## src/rtl/mmio_uart_responder.sv

```systemverilog
// mmio_uart_responder: memory-mapped 8N1 UART transmitter sharing CPU data port B with the BRAM.
// Define MMIO_UART_IRQ_EN to add the IRQEN register and the registered TX-empty interrupt.
module mmio_uart_responder #(
    parameter logic [31:0] BASE_ADDR    = 32'h0000_4000,
    parameter int          FIFO_DEPTH   = 8,
    parameter int          CLKS_PER_BIT = 868
) (
    input  logic        clk,
    input  logic        rst,
    input  logic [3:0]  web,
    input  logic [31:0] addrb,
    input  logic [31:0] dib,
    output logic [31:0] dob,
    output logic        sel_q,
    output logic        uart_tx,
    output logic        irq
);
    localparam int AW = $clog2(FIFO_DEPTH);
    localparam int CW = AW + 1;
    typedef enum logic [1:0] {IDLE, START, DATA, STOP} state_t;
    state_t        state_q, state_d;
    logic [7:0]    mem_q [FIFO_DEPTH];
    logic [7:0]    mem_d [FIFO_DEPTH];
    logic [AW-1:0] wptr_q, wptr_d, rptr_q, rptr_d;
    logic [CW-1:0] count_q, count_d;
    logic          ovf_q, ovf_d, sel_d;
    logic [15:0]   baud_q, baud_d, div_q, div_d, bcnt_q, bcnt_d;
    logic [2:0]    bidx_q, bidx_d;
    logic [7:0]    sh_q, sh_d;
    logic [31:0]   dob_q, dob_d, rdata;
    logic [1:0]    off;
    logic          hit, wr, full, empty, push_req, push, pop, last, irqen;
    logic          unused;
    assign hit      = addrb[31:4] == BASE_ADDR[31:4];
    assign off      = addrb[3:2];
    assign wr       = hit && |web;
    assign full     = count_q == CW'(FIFO_DEPTH);
    assign empty    = count_q == '0;
    assign push_req = wr && off == 2'd0 && web[0];
    // Fullness is judged before this cycle's pop, so a push into a full FIFO is dropped even if a pop frees a slot.
    assign push     = push_req && !full;
    assign pop      = state_q == IDLE && !empty;
    assign last     = bcnt_q == div_q - 16'd1;
    assign uart_tx  = (state_q == START) ? 1'b0 : (state_q == DATA) ? sh_q[0] : 1'b1;
    assign dob      = dob_q;
    assign unused   = ^{addrb[1:0], dib[31:16]};
`ifdef MMIO_UART_IRQ_EN
    logic irqen_q, irqen_d, irq_q, irq_d;
    assign irqen = irqen_q;
    assign irq   = irq_q;
    always_comb begin
        irqen_d = (wr && off == 2'd3 && web[0]) ? dib[0] : irqen_q;
        irq_d   = irqen_q && empty && state_q == IDLE;
    end
    always_ff @(posedge clk) begin
        if (rst) begin
            irqen_q <= 1'b0;
            irq_q   <= 1'b0;
        end else begin
            irqen_q <= irqen_d;
            irq_q   <= irq_d;
        end
    end
`else
    assign irqen = 1'b0;
    assign irq   = 1'b0;
`endif
    always_comb begin
        rdata = '0;
        case (off)
            2'd0: rdata = '0;
            2'd1: begin
                rdata[0]       = full;
                rdata[1]       = empty;
                rdata[2]       = state_q != IDLE;
                rdata[3]       = ovf_q;
                rdata[8 +: CW] = count_q;
            end
            2'd2: rdata[15:0] = baud_q;
            default: rdata[0] = irqen;
        endcase
        dob_d = hit ? rdata : '0;
        sel_d = hit;
    end
    always_comb begin
        mem_d  = mem_q;
        wptr_d = wptr_q;
        rptr_d = rptr_q;
        ovf_d  = ovf_q;
        baud_d = baud_q;
        if (push) begin
            mem_d[wptr_q] = dib[7:0];
            wptr_d        = wptr_q + 1'b1;
        end
        if (pop) rptr_d = rptr_q + 1'b1;
        count_d = count_q + CW'(push) - CW'(pop);
        if (push_req && full) ovf_d = 1'b1;
        if (wr && off == 2'd1 && web[0] && dib[3]) ovf_d = 1'b0;
        if (wr && off == 2'd2 && web[0]) baud_d[7:0] = dib[7:0];
        if (wr && off == 2'd2 && web[1]) baud_d[15:8] = dib[15:8];
    end
    always_comb begin
        state_d = state_q;
        sh_d    = sh_q;
        bidx_d  = bidx_q;
        div_d   = div_q;
        bcnt_d  = (state_q == IDLE || last) ? 16'd0 : bcnt_q + 16'd1;
        case (state_q)
            IDLE: if (!empty) begin
                state_d = START;
                sh_d    = mem_q[rptr_q];
                // Divisor is frozen per frame so BAUDDIV writes only affect the next frame.
                div_d   = (baud_q == 16'd0) ? 16'd1 : baud_q;
            end
            START: if (last) begin
                state_d = DATA;
                bidx_d  = 3'd0;
            end
            DATA: if (last) begin
                sh_d    = sh_q >> 1;
                bidx_d  = bidx_q + 3'd1;
                state_d = (bidx_q == 3'd7) ? STOP : DATA;
            end
            default: if (last) state_d = IDLE;
        endcase
    end
    always_ff @(posedge clk) mem_q <= mem_d;
    always_ff @(posedge clk) begin
        if (rst) begin
            state_q <= IDLE;
            wptr_q  <= '0;
            rptr_q  <= '0;
            count_q <= '0;
            ovf_q   <= 1'b0;
            baud_q  <= 16'(CLKS_PER_BIT);
            div_q   <= 16'd1;
            bcnt_q  <= 16'd0;
            bidx_q  <= 3'd0;
            sh_q    <= 8'd0;
            dob_q   <= '0;
            sel_q   <= 1'b0;
        end else begin
            state_q <= state_d;
            wptr_q  <= wptr_d;
            rptr_q  <= rptr_d;
            count_q <= count_d;
            ovf_q   <= ovf_d;
            baud_q  <= baud_d;
            div_q   <= div_d;
            bcnt_q  <= bcnt_d;
            bidx_q  <= bidx_d;
            sh_q    <= sh_d;
            dob_q   <= dob_d;
            sel_q   <= sel_d;
        end
    end
endmodule

```

## config.mk

```make
export PLATFORM = ihp-sg13g2
export DESIGN_NAME = mmio_uart_responder
export DESIGN_NICKNAME = d
export VERILOG_FILES = /design/src/rtl/mmio_uart_responder.sv
export SDC_FILE = /design/constraint.sdc
export NUM_CORES = 1
export LEC_CHECK = 0
export BUFFER_PORTS_ARGS = -buffer_cell sg13g2_buf_2
export CAP_MARGIN = 20
export CORE_UTILIZATION = 55
export CTS_CLUSTER_DIAMETER = 50
export CTS_CLUSTER_SIZE = 8
export DETAILED_ROUTE_END_ITERATION = 10
export GPL_ROUTABILITY_DRIVEN = 0
export PLACE_DENSITY = 0.88
export SLEW_MARGIN = 10
export SYNTH_ARGS = -nofsm -noshare
export SYNTH_HDL_FRONTEND = slang
export SYNTH_SLANG_ARGS = --single-unit
```

## constraint.sdc

```tcl
create_clock -name clk -period 5.2 [get_ports clk]
set_clock_uncertainty 0.15 [all_clocks]
set_input_delay 0.78 -clock clk [delete_from_list [all_inputs] [get_ports clk]]
set_output_delay 0.78 -clock clk [all_outputs]
set_load 0.01 [all_outputs]
```

# --- Word level (Yosys, flattened, before mapping) ---
# Index checks and enable logic that the tools add are counted.
classes:
  add_sub_neg: 7
  multipliers: 0
  div_mod_pow: 0
  order_cmp: 3
  n_eq_ne: 11
  n_shift: 0
  mux: 24
  n_bitwise: 5
  n_reduce_logical: 33
op_table:
  columns: ["op", "count"]
  rows:
  - ["bitwise mux 64 bit", 1]
  - ["2-to-1 mux 8 bit", 5]
  - ["equality test 28 x 11 -> 1 bit, second input constant", 1]
  - ["binary-select mux 8 bit (select 3 bit)", 1]
  - ["demux 8 bit (select 3 bit)", 1]
  - ["adder 16 x 1 -> 16 bit, second input constant", 1]
  - ["equality test 16 bit", 1]
  - ["zero test 16 bit", 1]
  - ["2-to-1 mux 16 bit", 1]
  - ["case mux 8 bit (2 select lines)", 1]
  - ["subtractor 16 x 1 -> 16 bit, second input constant", 1]
  - ["logical AND 1 bit", 13]
  - ["case mux 3 bit (2 select lines)", 2]
  - ["adder 3 x 1 -> 3 bit, second input constant", 3]
  - ["greater-or-equal comparator 4 bit, second input constant", 2]
  - ["2-to-1 mux 2 bit", 4]
  - ["NOT 3 -> 4 bit", 2]
  - ["case mux 4 bit (2 select lines)", 1]
  - ["nonzero test 2 bit", 4]
  - ["2-to-1 mux 3 bit", 2]
  - ["inequality test 2 bit, second input constant", 3]
  - ["case mux 2 bit (3 select lines)", 1]
  - ["AND reduction 3 bit", 2]
  - ["OR reduction 2 bit", 3]
  - ["other kinds (18)", 26]
totals:
  regBits: 169
  latchBits: 0
  ram_bits: 0
  rom_bits: 0
  input_bits: 70
  wordCells: 106
  memories: 0

# --- Logic depth before layout (Yosys ltp) ---
# Gate-level depths: netlist of run 1.
depth:
  depth_word: 7
  mapped_depth: 11
  depth_no_buf: 8

# --- Worst setup path after synthesis of run 1 ---
# OpenSTA, ideal clock, no wires.
synth_timing:
  kind: "in2reg"
  startpoint: "in addrb[25]"
  endpoint: "reg mem_q[35] (netlist name)"
  setup_ns: 0.122
  arrival_ns: 1.973
  required_ns: 4.928
  setup_slack_ns: 2.955
  cell_stages: 10
  path_cell_list: "nor4_1 -> nand3_1 -> nor3_2 -> nand3_1 -> buf_2 -> nor2_2 -> nand2_1 -> nor2_1 -> buf_2 -> mux2_1"
synth_between:
  elab_chain_cells: 5
synth_rtl:
  columns: ["item", "line", "rtl"]
  rows:
  - ["from (decl)", "11", "input logic [31:0] addrb,"]
  - ["equality test 28 x 11 -> 1 bit", "34", "assign hit = addrb[31:4] == BASE_ADDR[31:4];"]
  - ["logical AND 1 bit", "36", "assign wr = hit && |web;"]
  - ["logical AND 1 bit (2 in a row)", "39", "assign push_req = wr && off == 2'd0 && web[0];"]
  - ["logical AND 1 bit", "41", "assign push = push_req && !full;"]
  - ["to (signal assigned)", "127", "always_ff @(posedge clk) mem_q <= mem_d;"]
  - ["to (decl)", "22", "logic [7:0] mem_q [FIFO_DEPTH];"]
# Every way passes these cells.
# A chain may end at the register's enable or synchronous reset.

# --- Worst setup path in the final report of run 1 ---
layout_timing:
  startpoint: "in addrb[17]"
  endpoint: "reg mem_q[31] (netlist name)"
# Same word-level chain as after synthesis.

==> results of run 1 <==
==> logic make-up (layout without fill, tap and decap cells) <==
logic type | count (synthesis) | after routing | synth area share [%]
and+or+nand+nor | 246 | 246 | 16.3
buffers and inverters | 95 | 178 | 5.32
AOI/OAI and AO/OA | 70 | 70 | 4.91
DFF | 153 | 153 | 53.9
muxes | 102 | 102 | 15.6
xor gates and xnor gates | 37 | 37 | 3.86
other | 2 | 170 | 0.104
==> final cells by class <==
type                            instances  area share [%]
Sequential cell                       153            44.3
Clock inverter                          7           0.225
Inverter                               20           0.644
Tie cell                              170            7.30
Multi-Input combinational cell        455            33.5
Clock buffer                           49            8.90
Timing Repair Buffer                  102            5.10
==> metal layers <==
layer	GRT usage (%)	part of all wire, %
Metal2	25.5	60
Metal5	0	0
Metal3	12.0	36
Metal4	0.225	4.3
==> power breakdown <==
part / switching, mW / internal [mW]
Combinational: 0.274 / 0.241
Sequential: 0.0520 / 1.66
Clock: 0.395 / 0.915
Total: 0.721 / 2.81
==> metrics by stage <==
| step | total power [mW] | cell area (um^2) | worst slack, ns | hold WS [ns] |
|---|---|---|---|---|
| 4_1_cts | 3.54 | 16900 | 2.14 | 0.151 |
| 6_report | 3.54 | 16900 | 2.20 | 0.145 |
| 3_3_place_gp | 2.20 | 15400 | 1.93 | 0.135 |
| 3_5_place_dp | 2.22 | 15400 | 1.80 | 0.141 |
| 2_1_floorplan | 2.14 | 15100 | 2.95 | 0.115 |
| 5_1_grt | 3.65 | 16900 | 1.98 | 0.155 |
==> state kept, by name, summed over array words and instances, names as in the netlist, 4 cells and up <==
register / flops
count_q: 4
baud_q: 16
mem_q: 64
sh_q: 8
dob: 16
bcnt_q: 16
div_q: 16
==> critical path: stages <==
cell,delay (ns)
buf_2,0.06
nor4_1,0.18
nand3_1,0.16
nor3_2,0.19
nand3_1,0.35
nand2b_1,0.23
nor3_1,0.83
mux2_1,0.32
==> layout by cell type, fill, tap and decap left out, types with 4 or more instances in the layout <==
cell type	instances
dfrbpq_1	153
buf_2	67
nor2b_1	12
nand3_1	27
nor4_1	19
and4_1	7
tiehi	153
or2_1	4
buf_1	35
tielo	17
xor2_1	17
nor2_2	11
inv_1	27
and2_1	17
nand2b_1	11
or4_1	5
xnor2_1	20
nand2_1	58
nor3_1	11
nor2_1	41
mux2_1	86
mux4_1	16
a21oi_1	40
o21ai_1	9
buf_16	16
a22oi_1	17
buf_8	33
nand4_1	8
==> how the worst max path moves through the flow <==
stage                   start                  end  slack (ns)
floorplan           addrb[25]  mem_q[35]$_DFFE_PP_        2.95
global placement    addrb[24]  mem_q[30]$_DFFE_PP_        1.93
detailed placement  addrb[17]  mem_q[31]$_DFFE_PP_        1.80
CTS                 addrb[17]  mem_q[57]$_DFFE_PP_        2.14
global route        addrb[17]  mem_q[29]$_DFFE_PP_        1.98
finish              addrb[17]  mem_q[31]$_DFFE_PP_        2.20
==> metrics.cfg, run 1 <==
[status]
status=finished with violations
violations=max-fanout violations

[worst_setup_path]
crit_fanout=8
start_kind=primary input
rrSetupSlack_ns=2.79
cp_data_arrival_time_ns=3.09
critPathKind=primary input to flip-flop
end_kind=flip-flop
worstReg2RegStart=count_q[0]$_SDFF_PP0_
r2r_end=mem_q[31]$_DFFE_PP_
required_ns=5.29
r2r_cells=6

[detailed_routing]
ant_nets=0
metal4WireLength_um=1080
drt_drc_violations_left=0
vias=5488
vias_per_cell=5.74
finalWirelength_um=24900
wl_per_cell_um=26.0
wl_metal3_um=8970
drtPass1Iterations=4
first_iter_violations=429
wl_metal2_um=14800

[synthesis]
synthTopCellsByCount=dfrbpq_1, mux2_1, nand2_1
yosys.cell_count.top_type=dfrbpq_1
netlist_area_um2=13900
yosys.area.top_type=dfrbpq_1
ys_dominant_reg_cell=dfrbpq_1
syn_area_per_cell_um2=19.7
synth-seq-cells=153
synth.distinct_cells=37
synth_area_leaders=dfrbpq_1, mux2_1, mux4_1, nand2_1, buf_1
synth_top_area_share_pct=53.9
yosys_warnings=1
ys_seq_area_share_pct=53.9
syn_inst=705

[die]
die_x_um=194
rows=41
core_area_um2=24500
dieArea_um2=37700
fp.dieH_um=194
io_pins=105
taps=0
start_util_pct=56.7

[global_route]
grt_max_degree=17
grt_pass1_wl_um=38700
grt_use_total_pct=9.06
first_global_vias=5549
grt_antenna_before_repair=0
grt_remaining_overflow=0

[power_and_ir_drop]
p_per_area_nw_per_um2=209
ir_drop_mv=3.36
leakage_nw=595

[layout]
regArea_um2=7500
nFillCells=1057
syn_to_final_growth_pct=21.5
drive_gt1_share_pct=14.0
multi_input_area_um2=5660
nets=1021
post-route-util_pct=68.9
fin_cells=956
antennaDiodeCount=0

[sta]
finalHoldViolations=0
max_freq_mhz=333
period_minus_slack_ns=3.00
worst_pin_slew_ns=1.05
drv_fanout=1
slew_headroom_pct=58.3
fin_tns_setup_ns=0
timing.final.crit_share_pct=57.7
timing.final.max_slew_violations=0
rsz0062_at_grt=no
setup_viol=0

[clocking]
clk_pin_slew_ns=0.03
cts_resized=0
numCtsBuffers=49
post-cts-setup-buffers=0
clockBufferDepth=3
htreeDepth=5
clock_latency_ns=0.37
ctsHoldBuffers=0
cts_root_buffer=buf_8
cts.sinks=153
cts_tree=built

[run]
cap_violations=0

[place]
io_buffer_count=67
dp_hpwl_um=17800
dp.cells=900

[hold_path]
hold_path.class=flip-flop to flip-flop
holdPathStages=2
hp-start=ovf_q$_SDFFE_PP0P_
hold_path_end=ovf_q$_SDFFE_PP0P_

Power figures use the tool's default switching activity.
==> run 2: changes to the inputs <==
Settings changed: ABC_AREA from default to 1, CORE_UTILIZATION 55 to 52.
Clock period 5.2 ns to 2.5 ns, I/O delays scaled along.
==> run 2 against run 1 <==
The run still ends with max-fanout violations unresolved. Final area rose by 2.4%. Highest routed layer is now Metal5. Synthesized cell count up 30%. First-iteration DRC count increased by 18%. Synthesized area fell by 0.29%. Non-clock buffer count rose by 30.
==> metrics.cfg, run 2 <==
[status]
status=finished with violations
violations=max-fanout violations

[hold_path]
hold_path_end=baud_q[12]$_SDFFE_PP0P_
holdPathStages=3  ; +1
hp-start=dib[12]
hold_path.class=primary input to flip-flop

[global_route]
grt_use_total_pct=9.13  ; +0.064 points
first_global_vias=6456  ; +16%
grt_remaining_overflow=0  ; unchanged
grt_max_degree=17  ; unchanged
grt_antenna_before_repair=0  ; unchanged
grt_pass1_wl_um=42300  ; +9.3%

[synthesis]
ys_seq_area_share_pct=54.0  ; +0.15 points
yosys.area.top_type=dfrbpq_1
synth_comb_area_leader=simple AND/OR/NAND/NOR gates
synthMuxAreaShare_pct=0  ; -16 points
synthSimpleGateAreaFrac_pct=23.8  ; +7.4 points
syn_inst=914  ; +30%
synth_compound_area_share_pct=13.1  ; +8.1 points
synth-seq-cells=153  ; unchanged
synth.distinct_cells=31  ; -16%
syn_area_per_cell_um2=15.2  ; -23%
synth_xor_area_share_pct=1.99  ; -1.9 points
ys_dominant_reg_cell=dfrbpq_1
netlist_area_um2=13900  ; -0.29%
yosys.cell_count.top_type=nand2_1
synth_area_leaders=dfrbpq_1, nand2_1, o21ai_1, a21oi_1, nor2_1
synthTopCellsByCount=nand2_1, dfrbpq_1, o21ai_1
yosys_warnings=1  ; unchanged
synth_top_area_share_pct=54.0  ; +0.15 points

[worst_setup_path]
worstReg2RegStart=div_q[0]$_SDFFE_PP1P_
critPathKind=flip-flop to flip-flop
rrSetupSlack_ns=0.25  ; -2.54 ns
crit_fanout=5  ; -3
r2r_cells=17  ; +11
end_kind=flip-flop
cp_data_arrival_time_ns=2.34  ; -0.75 ns
startpoint=div_q[0]$_SDFFE_PP1P_
required_ns=2.59  ; -2.70 ns
start_kind=flip-flop
r2r_end=sh_q[4]$_SDFFE_PP0P_

[sta]
fin_tns_setup_ns=0  ; unchanged
slew_headroom_pct=83.5  ; +25 points
rsz0062_at_grt=no
worst_pin_slew_ns=0.414  ; -0.633 ns
timing.final.max_slew_violations=0  ; unchanged
drv_fanout=1  ; unchanged
timing.final.crit_share_pct=90.0
setup_viol=0  ; unchanged
period_minus_slack_ns=2.25
setup_ws_ns=0.250  ; -1.95 ns
finalHoldViolations=0  ; unchanged
hold_ws_ns=0.0267  ; -0.118 ns
max_freq_mhz=444

[layout]
drive_gt1_share_pct=12.6  ; -1.5 points
largest_register_ffs=64  ; unchanged
antennaDiodeCount=0  ; unchanged
mostFrequentLayoutCells=nand2_1, dfrbpq_1, tiehi, o21ai_1, inv_1
nets=1275  ; +25%
final_common_cell=nand2_1
syn_to_final_growth_pct=24.8
regMostFlops=mem_q

[die]
rows=42  ; +2.4%
start_util_pct=53.7  ; -3.0 points
dieArea_um2=39300  ; +4.5%
fp.dieH_um=198  ; +2.2%
die_x_um=198  ; +2.2%
taps=0  ; unchanged
core_area_um2=25800  ; +5.2%
io_pins=105  ; unchanged

[power_and_ir_drop]
finalPower_mw=7.84  ; +120%
leakage_nw=649  ; +9.0%
p_per_area_nw_per_um2=453  ; +120%
ir_drop_mv=8.78  ; +160%

[clocking]
numCtsBuffers=49  ; unchanged
clockBufferDepth=3  ; unchanged
clock_latency_ns=0.36  ; about the same
clk_pin_slew_ns=0.02  ; about the same
cts_tree=built
htreeDepth=5  ; unchanged
cts_root_buffer=buf_8
cts.sinks=153  ; unchanged

[run]
cap_violations=0  ; unchanged

[detailed_routing]
drt_drc_violations_left=0  ; unchanged
vias=6758  ; +23%
ant_nets=0  ; unchanged
first_iter_violations=507  ; +18%
vias_per_cell=5.59  ; -2.7%
finalWirelength_um=26700  ; +7.1%
drtPass1Iterations=5  ; +1
wl_per_cell_um=22.0  ; -15%

[place]
pre_cts_slack_ns=0.165  ; -1.63 ns
dp_hpwl_um=19400  ; +8.8%
io_buffer_count=69  ; +3.0%

[run 2: changes by cell type after synthesis, moves of 14 or more]
cell	previous run	this run
nand2b_1	11	29
nand2_1	58	161
nor2_1	41	70
a21oi_1	40	64
mux4_1	16	0
xor2_1	17	3
o21ai_1	9	113
inv_1	20	91
and2_1	17	2
mux2_1	86	0
nand3_1	27	51
[run 2: layout make-up]
cell class | count | area, um^2
fill | 1185 | 8520
multi-input combinational | 606 | 5390
tie | 170 | 1230
timing repair buffer | 132 | 1150
clock inverter | 7 | 38.1
clock buffer | 49 | 1500
sequential | 153 | 7500
inverter | 93 | 510
[run 2: how the worst max path moves through the flow]
| stage | to | slack [ns] | cells past startpoint |
|---|---|---|---|
| 6_report | sh_q[4]$_SDFFE_PP0P_ | 0.25 | 17 |
| 3_3_place_gp | mem_q[31]$_DFFE_PP_ | 0.24 | 11 |
| 4_1_cts | bcnt_q[6]$_SDFF_PP0_ | 0.15 | 16 |
| 2_1_floorplan | count_q[3]$_SDFF_PP0_ | 0.60 | 12 |
| 5_1_grt | bcnt_q[13]$_SDFF_PP0_ | 0.06 | 19 |
| 3_5_place_dp | bcnt_q[6]$_SDFF_PP0_ | 0.17 | 16 |
[run 2: per-layer routing]
| metal | routed length (um) | GRT usage (%) | vias up |
|---|---|---|---|
| Metal1 | - | - | 3525 |
| Metal2 | 16000 | 25.8 | 2988 |
| Metal3 | 9270 | 12.0 | 241 |
| Metal4 | 1380 | 0.281 | 4 |
| Metal5 | 13 | 0 | - |
[run 2: critical path, cell delays in order, from the launching register on]
cell and delay (ns):
dfrbpq_1 0.21, nor2_2 0.09, nand3_1 0.17, nor3_2 0.12
nand3_1 0.13, buf_4 0.11, nor3_2 0.06, nand3_1 0.13
nand2_1 0.06, nand2_1 0.07, xnor2_1 0.09, nor2b_1 0.16
nand4_1 0.16, buf_1 0.12, buf_1 0.09, nand3_1 0.04
nand2_1 0.08, nor2b_1 0.07
[run 2: cells by family (layout without fill, tap and decap cells)]
kind of cell              count (synthesis)  count (layout)
buffers and inverters                   153             281
xor gates and xnor gates                 19              19
other                                     2             170
and+or+nand+nor                         392             392
AOI/OAI and AO/OA                       195             195
DFF                                     153             153
[run 2: metrics by stage]
stage	util [%]	instances	area [um^2]
2_1_floorplan	-	1082	15100
6_report	67.0	1210	17300
3_5_place_dp	60.8	1148	15700
3_3_place_gp	60.8	1148	15700
4_1_cts	66.7	1204	17200
5_1_grt	67.0	1210	17300
[run 2: where the power goes]
part	switching [mW]	internal, mW
Sequential	0.129	3.63
Combinational	0.820	0.523
Clock	0.835	1.90
Total	1.78	6.05
[run 2: what timing repair did]
item                       in CTS  in global routing
hold buffers                    0                  0
resized for setup               0                  1
setup buffers                   0                  6
setup endpoints to repair       0                 18
==> run 3: changes to the inputs <==
Settings changed: CORE_UTILIZATION 52 to 30, PLACE_DENSITY 0.88 to 0.59.
==> run 3 against run 2 <==
The run still ends with max-fanout violations unresolved. Sequential share of layout area about the same. First-iteration DRC count decreased by 33%. Maximum frequency increased by 4.6%. Worst setup slack improved by 0.098 ns. Clock power about the same.
==> metrics.cfg, run 3 (synthesis results as in run 2) <==
[place]
io_buffer_count=69  ; unchanged
dp_hpwl_um=20600  ; +6.1%
dp.cells=1154  ; +0.52%

[die]
io_pins=105  ; unchanged
die_x_um=250  ; +26%
start_util_pct=30.5  ; -23 points
rows=56  ; +33%
core_area_um2=45400  ; +76%
taps=0  ; unchanged
fp.dieH_um=250  ; +26%
dieArea_um2=62500  ; +59%

[layout]
mostFrequentLayoutCells=nand2_1, dfrbpq_1, tiehi, o21ai_1, inv_1
regMostFlops=mem_q
antennaDiodeCount=0  ; unchanged
drive_gt1_share_pct=12.9  ; +0.32 points
nFillCells=2950  ; +150%
fin_cells=1211  ; +0.083%
syn_to_final_growth_pct=24.9  ; about the same
post-route-util_pct=38.1  ; -29 points
final_common_cell=nand2_1
largest_register_ffs=64  ; unchanged
nets=1276  ; +0.078%

[worst_setup_path]
end_kind=flip-flop
crit_slowest_cell=dfrbpq_1
path_common_cell=nand2_1
start_kind=flip-flop
r2r_cells=15  ; -2
required_ns=2.58  ; about the same
cp_data_arrival_time_ns=2.23  ; -0.11 ns
crit_fanout=7  ; +2
max_stage_delay_ns=0.21  ; about the same
path_cells=nor2_2 -> nand4_1 -> nor3_2 -> nand4_1 -> nor3_2 -> nand2_1 -> nand2_1 -> nand2_1 -> xnor2_1 -> nand2_1 -> nor2b_2 -> nor2_2 -> nand2_2 -> buf_1 -> nor3_2
critPathKind=flip-flop to flip-flop

[detailed_routing]
wl_metal2_um=14600  ; -9.0%
wl_metal3_um=11000  ; +19%
drtPass1Iterations=4  ; -1
vias=6363  ; -5.8%
first_iter_violations=338  ; -33%
finalWirelength_um=26100  ; -2.0%
drt_drc_violations_left=0  ; unchanged
vias_per_cell=5.25  ; -5.9%
ant_nets=0  ; unchanged
metal4WireLength_um=548  ; -60%
wl_per_cell_um=21.6  ; -2.1%

[sta]
slew_headroom_pct=78.2  ; -5.3 points
worst_pin_slew_ns=0.547  ; +0.134 ns
period_minus_slack_ns=2.15  ; -0.0981 ns
timing.final.max_slew_violations=0  ; unchanged
rsz0062_at_grt=no
fin_tns_setup_ns=0  ; unchanged
setup_viol=0  ; unchanged
drv_fanout=1  ; unchanged
timing.final.crit_share_pct=86.1  ; -3.9 points
finalHoldViolations=0  ; unchanged
max_freq_mhz=465  ; +4.6%

[global_route]
grt_antenna_before_repair=0  ; unchanged
metal2_usage_pct=14.4  ; -11 points
grt_busiest_layer=Metal2
grt_pass1_wl_um=41400  ; -2.1%
grt_remaining_overflow=0  ; unchanged
grt_use_total_pct=5.64  ; -3.5 points
first_global_vias=6514  ; +0.90%
grtUsagemetal4_pct=0  ; -0.28 points
use_metal3_pct=8.68  ; -3.3 points
grt_max_degree=17  ; unchanged

[clocking]
clk_pin_slew_ns=0.03  ; about the same
htreeDepth=5  ; unchanged
clockBufferDepth=3  ; unchanged
cts_tree=built
numCtsBuffers=49  ; unchanged
cts_root_buffer=buf_8
clock_latency_ns=0.37  ; about the same
cts.sinks=153  ; unchanged
ctsHoldBuffers=0  ; unchanged

[power_and_ir_drop]
ir_drop_mv=12.1  ; +38%
p_per_area_nw_per_um2=450  ; -0.56%
leakage_nw=1830  ; +180%

[status]
violations=max-fanout violations
status=finished with violations

[hold_path]
holdPathStages=3  ; unchanged
hold_path.class=primary input to flip-flop

[run]
cap_violations=0  ; unchanged

## run 3: area by class of cell
type / instances / area [um^2] / share of cell area [%]
tie cells: 170 / 1230 / 7.12
inverters: 93 / 510 / 2.94
multi-input cells: 606 / 5390 / 31.1
repair buffers: 133 / 1160 / 6.68
clock buffers: 49 / 1500 / 8.68
clock inverters: 7 / 38.1 / 0.220
flip-flops and latches: 153 / 7500 / 43.3
## run 3: critical path: cells and delay by family (launching register included)
| family | cells | cell delay (ns) |
|---|---|---|
| buffers and inverters | 1 | 0.14 |
| and+or+nand+nor | 13 | 1.39 |
| DFF | 1 | 0.21 |
| xor gates and xnor gates | 1 | 0.11 |
## run 3: metrics by stage
| stage | hold WS (ns) | power (mW) | worst slack, ns | instance area [um^2] |
|---|---|---|---|---|
| final | 0.0317 | 7.80 | 0.348 | 17300 |
| after global routing | 0.000201 | 8.17 | 0.0458 | 17300 |
| after CTS | 0.00639 | 7.85 | 0.236 | 17300 |
| after detailed placement | 0.129 | 5.09 | 0.204 | 15800 |
| after global placement | 0.125 | 5.08 | 0.245 | 15800 |
| after floorplan | 0.116 | 4.74 | 0.595 | 15100 |
## run 3: path summary, 6_finish.rpt
check,startpoint,endpoint,slack [ns]
worst max-delay path,div_q[0]$_SDFFE_PP1P_,bcnt_q[13]$_SDFF_PP0_,0.35
worst min register to register,mem_q[22]$_DFFE_PP_,mem_q[22]$_DFFE_PP_,0.14
worst min-delay path,dib[15],baud_q[15]$_SDFFE_PP0P_,0.03
worst max register to register,div_q[0]$_SDFFE_PP1P_,bcnt_q[13]$_SDFF_PP0_,0.35
## run 3: metal layers
metal   up-vias  share of wire (%)
Metal5        -                  0
Metal4        0                2.1
Metal3       80                 42
Metal2     2751                 56
Metal1     3532                  -
## run 3: what timing repair did
| action | 4_1_cts | 5_1_grt |
|---|---|---|
| setup buffers | 0 | 1 |
| setup endpoints to repair | 0 | 6 |
| resized for setup | 0 | 1 |
## run 3: power by group
group / switching [mW] / internal [mW]
sequential: 0.116 / 3.63
clock: 0.831 / 1.90
combinational: 0.804 / 0.515
